$ cat src/rtl/divisor_normalizer_pkg.sv
// Shared constants for the divisor normalizer: operand widths and FSM state encoding.
package divisor_normalizer_pkg;

    localparam int WIDTH = 8;
    localparam int SHW   = 3;

    typedef logic [1:0] state_t;

    localparam logic [1:0] ST_IDLE  = 2'd0;
    localparam logic [1:0] ST_LOAD  = 2'd1;
    localparam logic [1:0] ST_SHIFT = 2'd2;
    localparam logic [1:0] ST_DONE  = 2'd3;

endpackage

$ cat src/rtl/divisor_normalizer_clz.sv
// Combinational leading-zero counter. The count is SHW bits wide, so an
// all-zero input wraps to 0; callers must detect a zero operand separately.
module count_leading_zeros #(
    parameter int WIDTH = divisor_normalizer_pkg::WIDTH,
    parameter int SHW   = divisor_normalizer_pkg::SHW
) (
    input  logic             i_en,
    input  logic [WIDTH-1:0] i_data,
    output logic [SHW-1:0]   o_count
);

    logic [SHW-1:0] w_count;
    logic           w_found;

    // Scan from the MSB down, counting zeros until the first set bit.
    always_comb begin
        w_count = '0;
        w_found = 1'b0;
        for (int i = WIDTH - 1; i >= 0; i--) begin
            if (!w_found) begin
                if (i_data[i]) begin
                    w_found = 1'b1;
                end else begin
                    w_count = w_count + SHW'(1);
                end
            end
        end
    end

    assign o_count = i_en ? w_count : '0;

endmodule

$ cat src/rtl/divisor_normalizer.sv
// Divider front end: registers a dividend/divisor pair, counts the divisor's
// leading zeros, then shifts both left one bit per cycle until the divisor
// MSB is set. A zero divisor is flagged and passed through unshifted.
module divisor_normalizer #(
    parameter int WIDTH = divisor_normalizer_pkg::WIDTH,
    parameter int SHW   = divisor_normalizer_pkg::SHW
) (
    input  logic               clk,
    input  logic               rst_n,
    input  logic               in_valid,
    output logic               in_ready,
    input  logic [WIDTH-1:0]   dividend,
    input  logic [WIDTH-1:0]   divisor,
    output logic               out_valid,
    input  logic               out_ready,
    output logic [WIDTH-1:0]   norm_divisor,
    output logic [2*WIDTH-1:0] norm_dividend,
    output logic [SHW-1:0]     shamt,
    output logic               div_by_zero
);

    import divisor_normalizer_pkg::*;

    logic [1:0]         r_state;
    logic [WIDTH-1:0]   r_divisor;
    logic [2*WIDTH-1:0] r_dividend;
    logic [SHW-1:0]     r_shamt;
    logic [SHW-1:0]     r_cnt;
    logic               r_dbz;

    logic               w_clz_en;
    logic [SHW-1:0]     w_clz;

    assign w_clz_en = (r_state == ST_LOAD);

    count_leading_zeros #(
        .WIDTH (WIDTH),
        .SHW   (SHW)
    ) u_clz (
        .i_en    (w_clz_en),
        .i_data  (r_divisor),
        .o_count (w_clz)
    );

    // FSM, remaining-shift counter and the divisor/dividend shift registers.
    always_ff @(posedge clk or negedge rst_n) begin
        if (!rst_n) begin
            r_state    <= ST_IDLE;
            r_divisor  <= '0;
            r_dividend <= '0;
            r_shamt    <= '0;
            r_cnt      <= '0;
            r_dbz      <= 1'b0;
        end else begin
            case (r_state)
                ST_IDLE: begin
                    if (in_valid) begin
                        r_divisor  <= divisor;
                        r_dividend <= {{WIDTH{1'b0}}, dividend};
                        r_state    <= ST_LOAD;
                    end
                end
                ST_LOAD: begin
                    // The clz output wraps to 0 for a zero divisor; never trust it then.
                    if (r_divisor == '0) begin
                        r_dbz   <= 1'b1;
                        r_shamt <= '0;
                        r_cnt   <= '0;
                        r_state <= ST_DONE;
                    end else begin
                        r_dbz   <= 1'b0;
                        r_shamt <= w_clz;
                        r_cnt   <= w_clz;
                        r_state <= (w_clz == '0) ? ST_DONE : ST_SHIFT;
                    end
                end
                ST_SHIFT: begin
                    r_divisor  <= r_divisor << 1;
                    r_dividend <= r_dividend << 1;
                    r_cnt      <= r_cnt - SHW'(1);
                    if (r_cnt == SHW'(1)) begin
                        r_state <= ST_DONE;
                    end
                end
                ST_DONE: begin
                    if (out_ready) begin
                        r_state <= ST_IDLE;
                    end
                end
                default: r_state <= ST_IDLE;
            endcase
        end
    end

    assign in_ready      = (r_state == ST_IDLE);
    assign out_valid     = (r_state == ST_DONE);
    assign norm_divisor  = r_divisor;
    assign norm_dividend = r_dividend;
    assign shamt         = r_shamt;
    assign div_by_zero   = r_dbz;

endmodule

$ cat config.mk
export PLATFORM = ihp-sg13g2
export DESIGN_NAME = divisor_normalizer
export DESIGN_NICKNAME = d
export VERILOG_FILES = /design/src/rtl/divisor_normalizer_pkg.sv /design/src/rtl/divisor_normalizer_clz.sv /design/src/rtl/divisor_normalizer.sv
export SDC_FILE = /design/constraint.sdc
export NUM_CORES = 1
export LEC_CHECK = 0
export ABC_AREA = 1
export BUFFER_PORTS_ARGS = -buffer_cell sg13g2_buf_2
export CAP_MARGIN = 20
export CORE_ASPECT_RATIO = 1.1
export CORE_MARGIN = 20
export CORE_UTILIZATION = 40
export DETAILED_ROUTE_END_ITERATION = 8
export HOLD_SLACK_MARGIN = 0.1
export SLEW_MARGIN = 20
export SYNTH_ARGS = -nofsm -noshare
export SYNTH_HDL_FRONTEND = slang
export SYNTH_HIERARCHICAL = 1
export SYNTH_SLANG_ARGS = --single-unit
export TNS_END_PERCENT = 100
$ cat constraint.sdc
create_clock -name clk -period 1.2 [get_ports clk]
set_input_delay 0.18 -clock clk [delete_from_list [all_inputs] [get_ports clk]]
set_output_delay 0.18 -clock clk [all_outputs]
set_load 0.1 [all_outputs]
Word level (Yosys, flattened, before mapping)
Cells that the tools add are included.
- add/subtract/negate cells: 8
- $mul: 0
- divide/modulo/power cells: 0
- $lt $le $gt $ge: 0
- equality and inequality tests: 7
- shift operators: 0
- multiplexer cells: 42
- bitwise gates (word level): 0
- reductions and logical operators: 7
- operators by type and width (operator ; number):
    $mux 3 ; 16
    $pmux 16 s2 ; 1
    $add 3x1->3 const B ; 6
    $mux 1 ; 17
    $mux 16 ; 1
    $pmux 8 s2 ; 1
    $logic_not 8->1 ; 1
    $mux 8 ; 1
    $pmux 2 s4 ; 1
    $mux 2 ; 3
    $pmux 3 s2 ; 1
    $eq 2x2->1 const B ; 2
    $ne 2x2->1 const B ; 2
    $reduce_bool 2->1 ; 2
    $eq 3x1->1 const B ; 1
    $logic_not 3->1 ; 1
    $reduce_and 3->1 ; 1
    $sub 3x1->3 const B ; 1
    $add 1x1->2 const B ; 1
    $eq 2x1->1 const B ; 1
    $logic_not 2->1 ; 1
    $ne 2x1->1 const B ; 1
    $reduce_and 2->1 ; 1
- flip-flop bits (word level): 33
- bits in latches: 0
- memory bits (writable): 0
- memory bits (read-only): 0
- output and inout bits: 30
- logic and storage cells: 70
- memories kept: 0

Longest topological paths before layout
Gate-level depths: netlist of run 1.
- depth in word-level cells: 27
- gate-level depth with buffers: 12
- mapped depth without buffers: 12

Hierarchy
Netlist of run 1, hierarchy kept.
- modules (own cells, without submodules) (module ; times used ; cells an instance ; area an instance (µm²)):
    divisor_normalizer ; 1 ; 180 ; 2910.3
    count_leading_zeros ; 1 ; 27 ; 232.2

Worst setup path after synthesis of run 1
OpenSTA, ideal clock, no wires.
- path type: register to register
- from: register r_divisor[4] (netlist: norm_divisor[4])
- to: register r_state[0]
- data arrival time: 1271 ps
- data required time: 1078 ps
- setup slack: -193 ps
- stages on the path, launching flop included: 13
- path buffers: 0
- clock period less this slack: 1393 ps
- path through: dfrbpq_1 -> nor2_2 -> nand2_2 -> nor3_2 -> nor2_1 -> nand2_1 -> nand2_2 -> nand2_2 -> a21oi_1 -> nor2b_1 -> nor2b_1 -> nand2_1 -> a21oi_1
- longest elaborated chain between the ends: 19
- elaborated cells between the ends (all ways): 25
- classes of those cells: add/sub (4); mux (19); reduce/logical (2)
- ends and longest elaborated chain (item ; line ; RTL):
    from (decl) ; divisor_normalizer.sv:25 ; logic [WIDTH-1:0] r_divisor;
    from (signal assigned) ; divisor_normalizer.sv:58 ; r_divisor <= divisor;
    from (signal assigned) ; divisor_normalizer.sv:78 ; r_divisor <= r_divisor << 1;
    $mux 3 ; divisor_normalizer_clz.sv:21 ; if (i_data[i]) begin
    $mux 3 ; divisor_normalizer_clz.sv:20 ; if (!w_found) begin
    $add 3x1->3 ; divisor_normalizer_clz.sv:24 ; w_count = w_count + SHW'(1);
    $mux 3 ; divisor_normalizer_clz.sv:21 ;
    $mux 3 ; divisor_normalizer_clz.sv:20 ;
    $add 3x1->3 ; divisor_normalizer_clz.sv:24 ;
    $mux 3 ; divisor_normalizer_clz.sv:21 ;
    $mux 3 ; divisor_normalizer_clz.sv:20 ;
    [... 4 more ...] ; n/a ;
    $mux 3 ; divisor_normalizer_clz.sv:21 ;
    $mux 3 (*) ; divisor_normalizer_clz.sv:20 ;
    $mux 3 (*) ; divisor_normalizer_clz.sv:30 ; assign o_count = i_en ? w_count : '0;
    net w_clz[2] ; divisor_normalizer.sv:32 ; logic [SHW-1:0] w_clz;
    $logic_not 3->1 (*) ; divisor_normalizer.sv:74 ; r_state <= (w_clz == '0) ? ST_DONE : ST_SHIFT;
    $mux 1 (*) ; divisor_normalizer.sv:74 ;
    $mux 1 (*) ; divisor_normalizer.sv:65 ; if (r_divisor == '0) begin
    $pmux 2 s4 (*) ; divisor_normalizer.sv:55 ; case (r_state)
    to (signal assigned) ; divisor_normalizer.sv:74 ;
    to (decl) ; divisor_normalizer.sv:24 ; logic [1:0] r_state;
Mark *: on every way through the listed nets, which the timed path passes. The rest lies on a longest branch.
A chain may end at the register's enable or synchronous reset.

Final worst setup path of run 1
- from: register r_divisor[5] (netlist: norm_divisor[5])
- to: register r_state[0]
- longest elaborated chain between the ends: 22
- elaborated cells between the ends (all ways): 29
- classes of those cells: add/sub (5); mux (22); reduce/logical (2)
- ends and longest elaborated chain (item ; line):
    $mux 3 ; divisor_normalizer_clz.sv:21
    $mux 3 ; divisor_normalizer_clz.sv:20
    $add 3x1->3 ; divisor_normalizer_clz.sv:24
    $mux 3 ; divisor_normalizer_clz.sv:21
    $mux 3 ; divisor_normalizer_clz.sv:20
    $add 3x1->3 ; divisor_normalizer_clz.sv:24
    $mux 3 ; divisor_normalizer_clz.sv:21
    $mux 3 ; divisor_normalizer_clz.sv:20
    [... 7 more ...] ; n/a
    $mux 3 ; divisor_normalizer_clz.sv:21
    $mux 3 (*) ; divisor_normalizer_clz.sv:20
    $mux 3 (*) ; divisor_normalizer_clz.sv:30
    net w_clz[2] ; divisor_normalizer.sv:32
    $logic_not 3->1 (*) ; divisor_normalizer.sv:74
    $mux 1 (*) ; divisor_normalizer.sv:74
    $mux 1 (*) ; divisor_normalizer.sv:65
    $pmux 2 s4 (*) ; divisor_normalizer.sv:55
Marks and branches as above.

==> results of run 1 <==
sequential cells by signal (all words and copies together), names as in the netlist:
register       count
norm_dividend     16
norm_divisor       8
r_cnt              3
shamt              3
r_state            2
div_by_zero        1
power by group:
| part | internal, µW | switching [µW] |
|---|---|---|
| clock | 292 | 278 |
| sequential | 2170 | 267 |
| combinational | 790 | 2290 |
| total | 3250 | 2840 |
logic make-up (layout without fill, tap and decap cells):
group           after synthesis  in the layout  share of synthesized area
buf+inv                      32            125                     0.0889
compound gates               51             51                      0.147
xor+xnor                      1              1                    0.00462
mux                           1              1                    0.00635
simple gates                 89             89                      0.238
flops                        33             33                      0.514
synthesized netlist by cell type:
master    count
a21oi_1      22
buf_2         2
buf_8         5
dfrbpq_1     33
inv_1        23
inv_2         1
inv_4         1
mux2_2        1
nand2_1      21
nand2_2       4
nand2b_1     15
nand3_1       5
nand4_1       1
nor2_1       30
nor2_2        6
nor2b_1       3
nor3_1        2
nor3_2        2
o21ai_1      29
xnor2_1       1
stage by stage:
| step | setup slack [ns] | instance area (µm²) | utilization |
|---|---|---|---|
| 6_report | 0.0425 | 3910 | 0.536 |
| 5_1_grt | -0.0446 | 3910 | 0.536 |
| 4_1_cts | 0.0283 | 3810 | 0.522 |
| 3_5_place_dp | 0.0415 | 3640 | 0.499 |
| 3_3_place_gp | 0.113 | 3640 | 0.499 |
| 2_1_floorplan | 0.00229 | 3160 | - |
critical path, stage by stage, from the launching register on:
cell,delay [ns]
dfrbpq_2,0.21
nor2_2,0.10
nand2_2,0.07
nor3_2,0.13
nand2_2,0.09
inv_2,0.04
nand2_2,0.06
a21oi_1,0.07
nor2b_2,0.15
nor2b_1,0.05
nand2_1,0.04
a21oi_1,0.05
routing by layer:
metal	wire, µm	vias to the layer above
Metal5	0	-
Metal4	62	0
Metal1	-	873
Metal2	3570	671
Metal3	2660	13
cell type report:
type,count,share of cell area
clock inverter,7,0.00974
clock buffer,9,0.0334
multi-input combinational,142,0.321
timing repair buffer,84,0.183
sequential,33,0.416
inverter,25,0.0366
repair_timing:
item,CTS,global route
setup endpoints to repair,0,5
gates resized for setup,0,2
hold buffers,0,0
setup buffers,0,13
final timing paths:
check                                        from           endpoint  slack (ns)  cells after the start
worst max-delay path              norm_divisor[5]         r_state[0]        0.04                     11
worst min-delay path                  dividend[0]   norm_dividend[0]        0.14                      3
worst max register to register    norm_divisor[5]         r_state[0]        0.04                     11
worst min register to register  norm_dividend[15]  norm_dividend[15]        0.30                      2
max in group asynchronous                   rst_n    norm_divisor[5]        0.76                      2
min in group asynchronous                   rst_n         r_state[1]        0.17                      1
==> impl_metrics.toml, run 1 <==
[timing]
setup_violations = 0
relSlewSlack = 0.911
fanout_violations = 0
period_needed_ns = 1.16
fin_hold_ws_ns = 0.143
setup_tns_ns = 0
skew_ns = 0.00281
maxSlewViolCount = 0
fin_crit_sh = 0.965
final-hold-violation-count = 0
worst_pin_slew_ns = 0.222
rsz0062_at_grt = "yes"
fmax_mhz = 864

[final_layout]
final_common_cell = "buf_2"
final_cell_mix = "buf_2 (51), buf_1 (31), inv_1 (30), o21ai_1 (29), nor2_1 (28)"
drive_above_1_share = 0.287
seqCellArea_um2 = 1630
area_growth_pct = 24.5
antennaDiodeCount = 0
layout.cells.non_filler = 300
finalNetCount = 315
multi_input_area_um2 = 1260
fillCellCount = 445

[clock_network]
cts_buffers = 9
clock_tree.root_cell = "buf_4"
cts_htree_levels = 3
clkTransAtPathRegs_ns = 0.04
clk_latency_ns = 0.22
cts_tree = "done"
cts_sinks = 33
clockBufferDepth = 2

[floorplan]
ios = 50
die_area_um2 = 16600
taps = 0
rows = 23
die-height_um = 133
die_w_um = 125
initial_core_util = 0.430
core_um2 = 7300

[grt]
grt_antenna_before_repair = 0
gr-usage-metal3 = 0.0838
track_usage = 0.0544
gr-total-overflow = 0
grt_first_pass_wirelength_um = 9740
grt_use_metal4 = 0
first_global_vias = 1587
grt_max_degree = 9
grt.busiest_layer = "Metal2"
grt_use_metal2 = 0.141

[yosys]
syn-cell-area_um2 = 3140
synth-seq-area-share = 0.514
synth-seq-cells = 33
ys_warn_count = 4
synth.distinct_cells = 20
avgSynthCellArea_um2 = 15.2
yosys-top-cells-area = "dfrbpq_1 (51%), o21ai_1 (8.4%), nor2_1 (6.9%)"
synth_top_cell_by_area = "dfrbpq_1"
synth_top_area_frac = 0.514
syn_nets = 227
synthCells = 207

[detailed_routing]
ant_nets = 0
wl_per_cell_um = 21.0
drc = 0
vias = 1557
viasPerCell = 5.19
drt-initial-drc-count = 47
drt_wl_total_um = 6290
first_pass_iters = 4

[worst_setup_path]
critPathKind = "reg -> reg"
cp.required_ns = 1.31
arrival_ns = 1.27
worst-path-max-fanout = 5
worstSetupStartpointType = "flop"
cp-end-kind = "flop"

[placed_design]
place_inst = 271
dp_hpwl_um = 4820
port_buffers = 49
gp_congestion = 0.513

[run_status]
outcome = "completed"

[hold_path]
hold_class = "in -> reg"

[job]
drv_cap = 0

[power_and_ir_drop]
finalPower_uw = 6090
leakagePower_uw = 0.228
vdd_ir_drop_max_v = 0.0137
p_per_area_nw_per_um2 = 1560
Power figures use the tool's default switching activity.
==> run 2, diff against run 1 <==
--- a/config.mk
+++ b/config.mk
@@ -8,9 +8,9 @@
 export ABC_AREA = 1
 export BUFFER_PORTS_ARGS = -buffer_cell sg13g2_buf_2
 export CAP_MARGIN = 20
-export CORE_ASPECT_RATIO = 1.1
+export CORE_ASPECT_RATIO = 0.7
 export CORE_MARGIN = 20
-export CORE_UTILIZATION = 40
+export CORE_UTILIZATION = 35
 export DETAILED_ROUTE_END_ITERATION = 8
 export HOLD_SLACK_MARGIN = 0.1
 export SLEW_MARGIN = 20
==> impl_metrics.toml, run 2 (synthesis results as in run 1) <==
[timing]
setup_slack_ns = -0.00948
rsz0062_at_grt = "yes"
fin_hold_ws_ns = 0.142
final-hold-violation-count = 0
period_needed_ns = 1.21
relSlewSlack = 0.906
fanout_violations = 0
maxSlewViolCount = 0
fin_crit_sh = 1.01
worst_pin_slew_ns = 0.236
skew_ns = 0.00672
fmax_mhz = 827
setup_violations = 3

[grt]
gr-total-overflow = 0
grt_first_pass_wirelength_um = 10100
grt_max_degree = 9
track_usage = 0.0515
grt_antenna_before_repair = 0
first_global_vias = 1629

[power_and_ir_drop]
p_per_area_nw_per_um2 = 1560
p_comb_frac = 0.514
vdd_ir_drop_max_v = 0.0180
p_clk_frac = 0.093
leakagePower_uw = 0.305
power.switching_uw = 2880
pwr-share-seq = 0.393
switching_share = 0.468
p_int_uw = 3280

[placed_design]
pre_cts_ws_ns = -0.00612
dp_hpwl_um = 5070
place_inst = 271
port_buffers = 49
gp_congestion = 0.512

[detailed_routing]
ant_nets = 0
vias = 1561
wl_per_cell_um = 22.4
drt-initial-drc-count = 64
first_pass_iters = 4
drc = 0
drt_wl_total_um = 6620
viasPerCell = 5.27
metal2_length_um = 3240
wl_metal4_um = 97
metal3WireLength_um = 3280
dr.max_layer_used = "Metal4"

[worst_setup_path]
max_stage_delay_ns = 0.21
arrival_ns = 1.32
critPathKind = "reg -> reg"
crit_slowest_cell = "dfrbpq_2"
path_buf_inv = 2
worst-path-max-fanout = 6
crit_chain = "nor2_2, buf_1, nand4_1, nand2_1, nand2_2, nand2_2, nand2_2, a21oi_2, nand3_1, buf_4, a21oi_2"
worstSetupStartpointType = "flop"
cp.required_ns = 1.31
cp-end-kind = "flop"
cpMostUsedCell = "nand2_2"
cp_top_family = "simple AND/OR/NAND/NOR gates"

[run_status]
outcome = "finished, violations left"
violations = "negative setup slack"

[final_layout]
largest_reg_flops = 16
layout.cells.non_filler = 296
final_common_cell = "buf_2"
area_growth_pct = 25.7
antennaDiodeCount = 0
seqCellArea_um2 = 1630
final_cell_mix = "buf_2 (51), inv_1 (30), o21ai_1 (29), nor2_1 (27), dfrbpq_1 (27)"
drive_above_1_share = 0.328
fillCellCount = 521
finalNetCount = 311
multi_input_area_um2 = 1300

[clock_network]
cts_buffers = 9
cts_tree = "done"
clockBufferDepth = 2
ctsHoldBuffers = 0
clk_latency_ns = 0.23
clock_tree.root_cell = "buf_4"
cts_sinks = 33
cts_htree_levels = 3
clkTransAtPathRegs_ns = 0.04

[floorplan]
die_area_um2 = 18300
die_w_um = 153
die-height_um = 119
rows = 20
taps = 0
ios = 50
core_um2 = 8530
initial_core_util = 0.369

[job]
drv_cap = 0

[hold_path]
hold_class = "in -> reg"
-- run 2: cell types whose count changed in the layout (fill, tap and decap cells not counted), moves of 2 or more --
cell / previous run / this run
nand2_1: 21 / 19
a21oi_1: 22 / 17
buf_1: 31 / 25
a21oi_2: 0 / 5
nand2_2: 4 / 6
-- run 2: worst min-delay path, cell delays in order --
cell,delay (ns)
buf_2,0.06
nand3_1,0.05
o21ai_1,0.04
-- run 2: layer usage --
| metal | up-vias | track usage |
|---|---|---|
| Metal1 | 862 | - |
| Metal2 | 684 | 0.119 |
| Metal3 | 15 | 0.0904 |
| Metal4 | 0 | 0 |
| Metal5 | - | 0 |
-- run 2: layout make-up --
| type | instances | share of cell area |
|---|---|---|
| clock buffers | 9 | 0.0331 |
| clock inverters | 7 | 0.00965 |
| inverters | 25 | 0.0363 |
| multi-input cells | 142 | 0.329 |
| flip-flops and latches | 33 | 0.412 |
| repair buffers | 80 | 0.180 |
-- run 2: repair_timing --
action                                  in CTS  in global routing
cloned                                       0                  0
endpoints found under the setup margin       1                  7
pin swaps                                    1                 12
setup buffers                                0                  9
hold endpoints to repair                     0                  0
resized for setup                            0                 11
-- run 2: worst paths after layout --
kind / endpoint / startpoint / depth (start not counted) / slack (ns)
max in group asynchronous: norm_divisor[4] / rst_n / 2 / 0.73
max reg2reg: r_cnt[0] / norm_divisor[5] / 11 / -0.009
min reg2reg: shamt[1] / shamt[1] / 2 / 0.30
max: r_cnt[0] / norm_divisor[5] / 11 / -0.009
min: norm_divisor[0] / divisor[0] / 3 / 0.14
min in group asynchronous: r_cnt[0] / rst_n / 1 / 0.16
-- run 2: stage by stage --
stage,setup TNS (ns),utilization,power [µW],instance area (µm²)
2_1_floorplan,0,-,4920,3160
3_3_place_gp,0,0.429,5510,3660
3_5_place_dp,-0.00612,0.429,5520,3660
4_1_cts,0,0.449,6110,3830
5_1_grt,-0.689,0.463,6510,3950
6_report,-0.0196,0.463,6160,3950
-- run 2: power by group through the flow --
| stage | clock network [µW] | registers [µW] | logic, µW |
|---|---|---|---|
| finish | 572 | 2420 | 3170 |
| global route | 643 | 2480 | 3390 |
| CTS | 591 | 2440 | 3080 |
| detailed placement | 0 | 2450 | 3070 |
| global placement | 0 | 2450 | 3060 |
| floorplan | 0 | 3750 | 1170 |
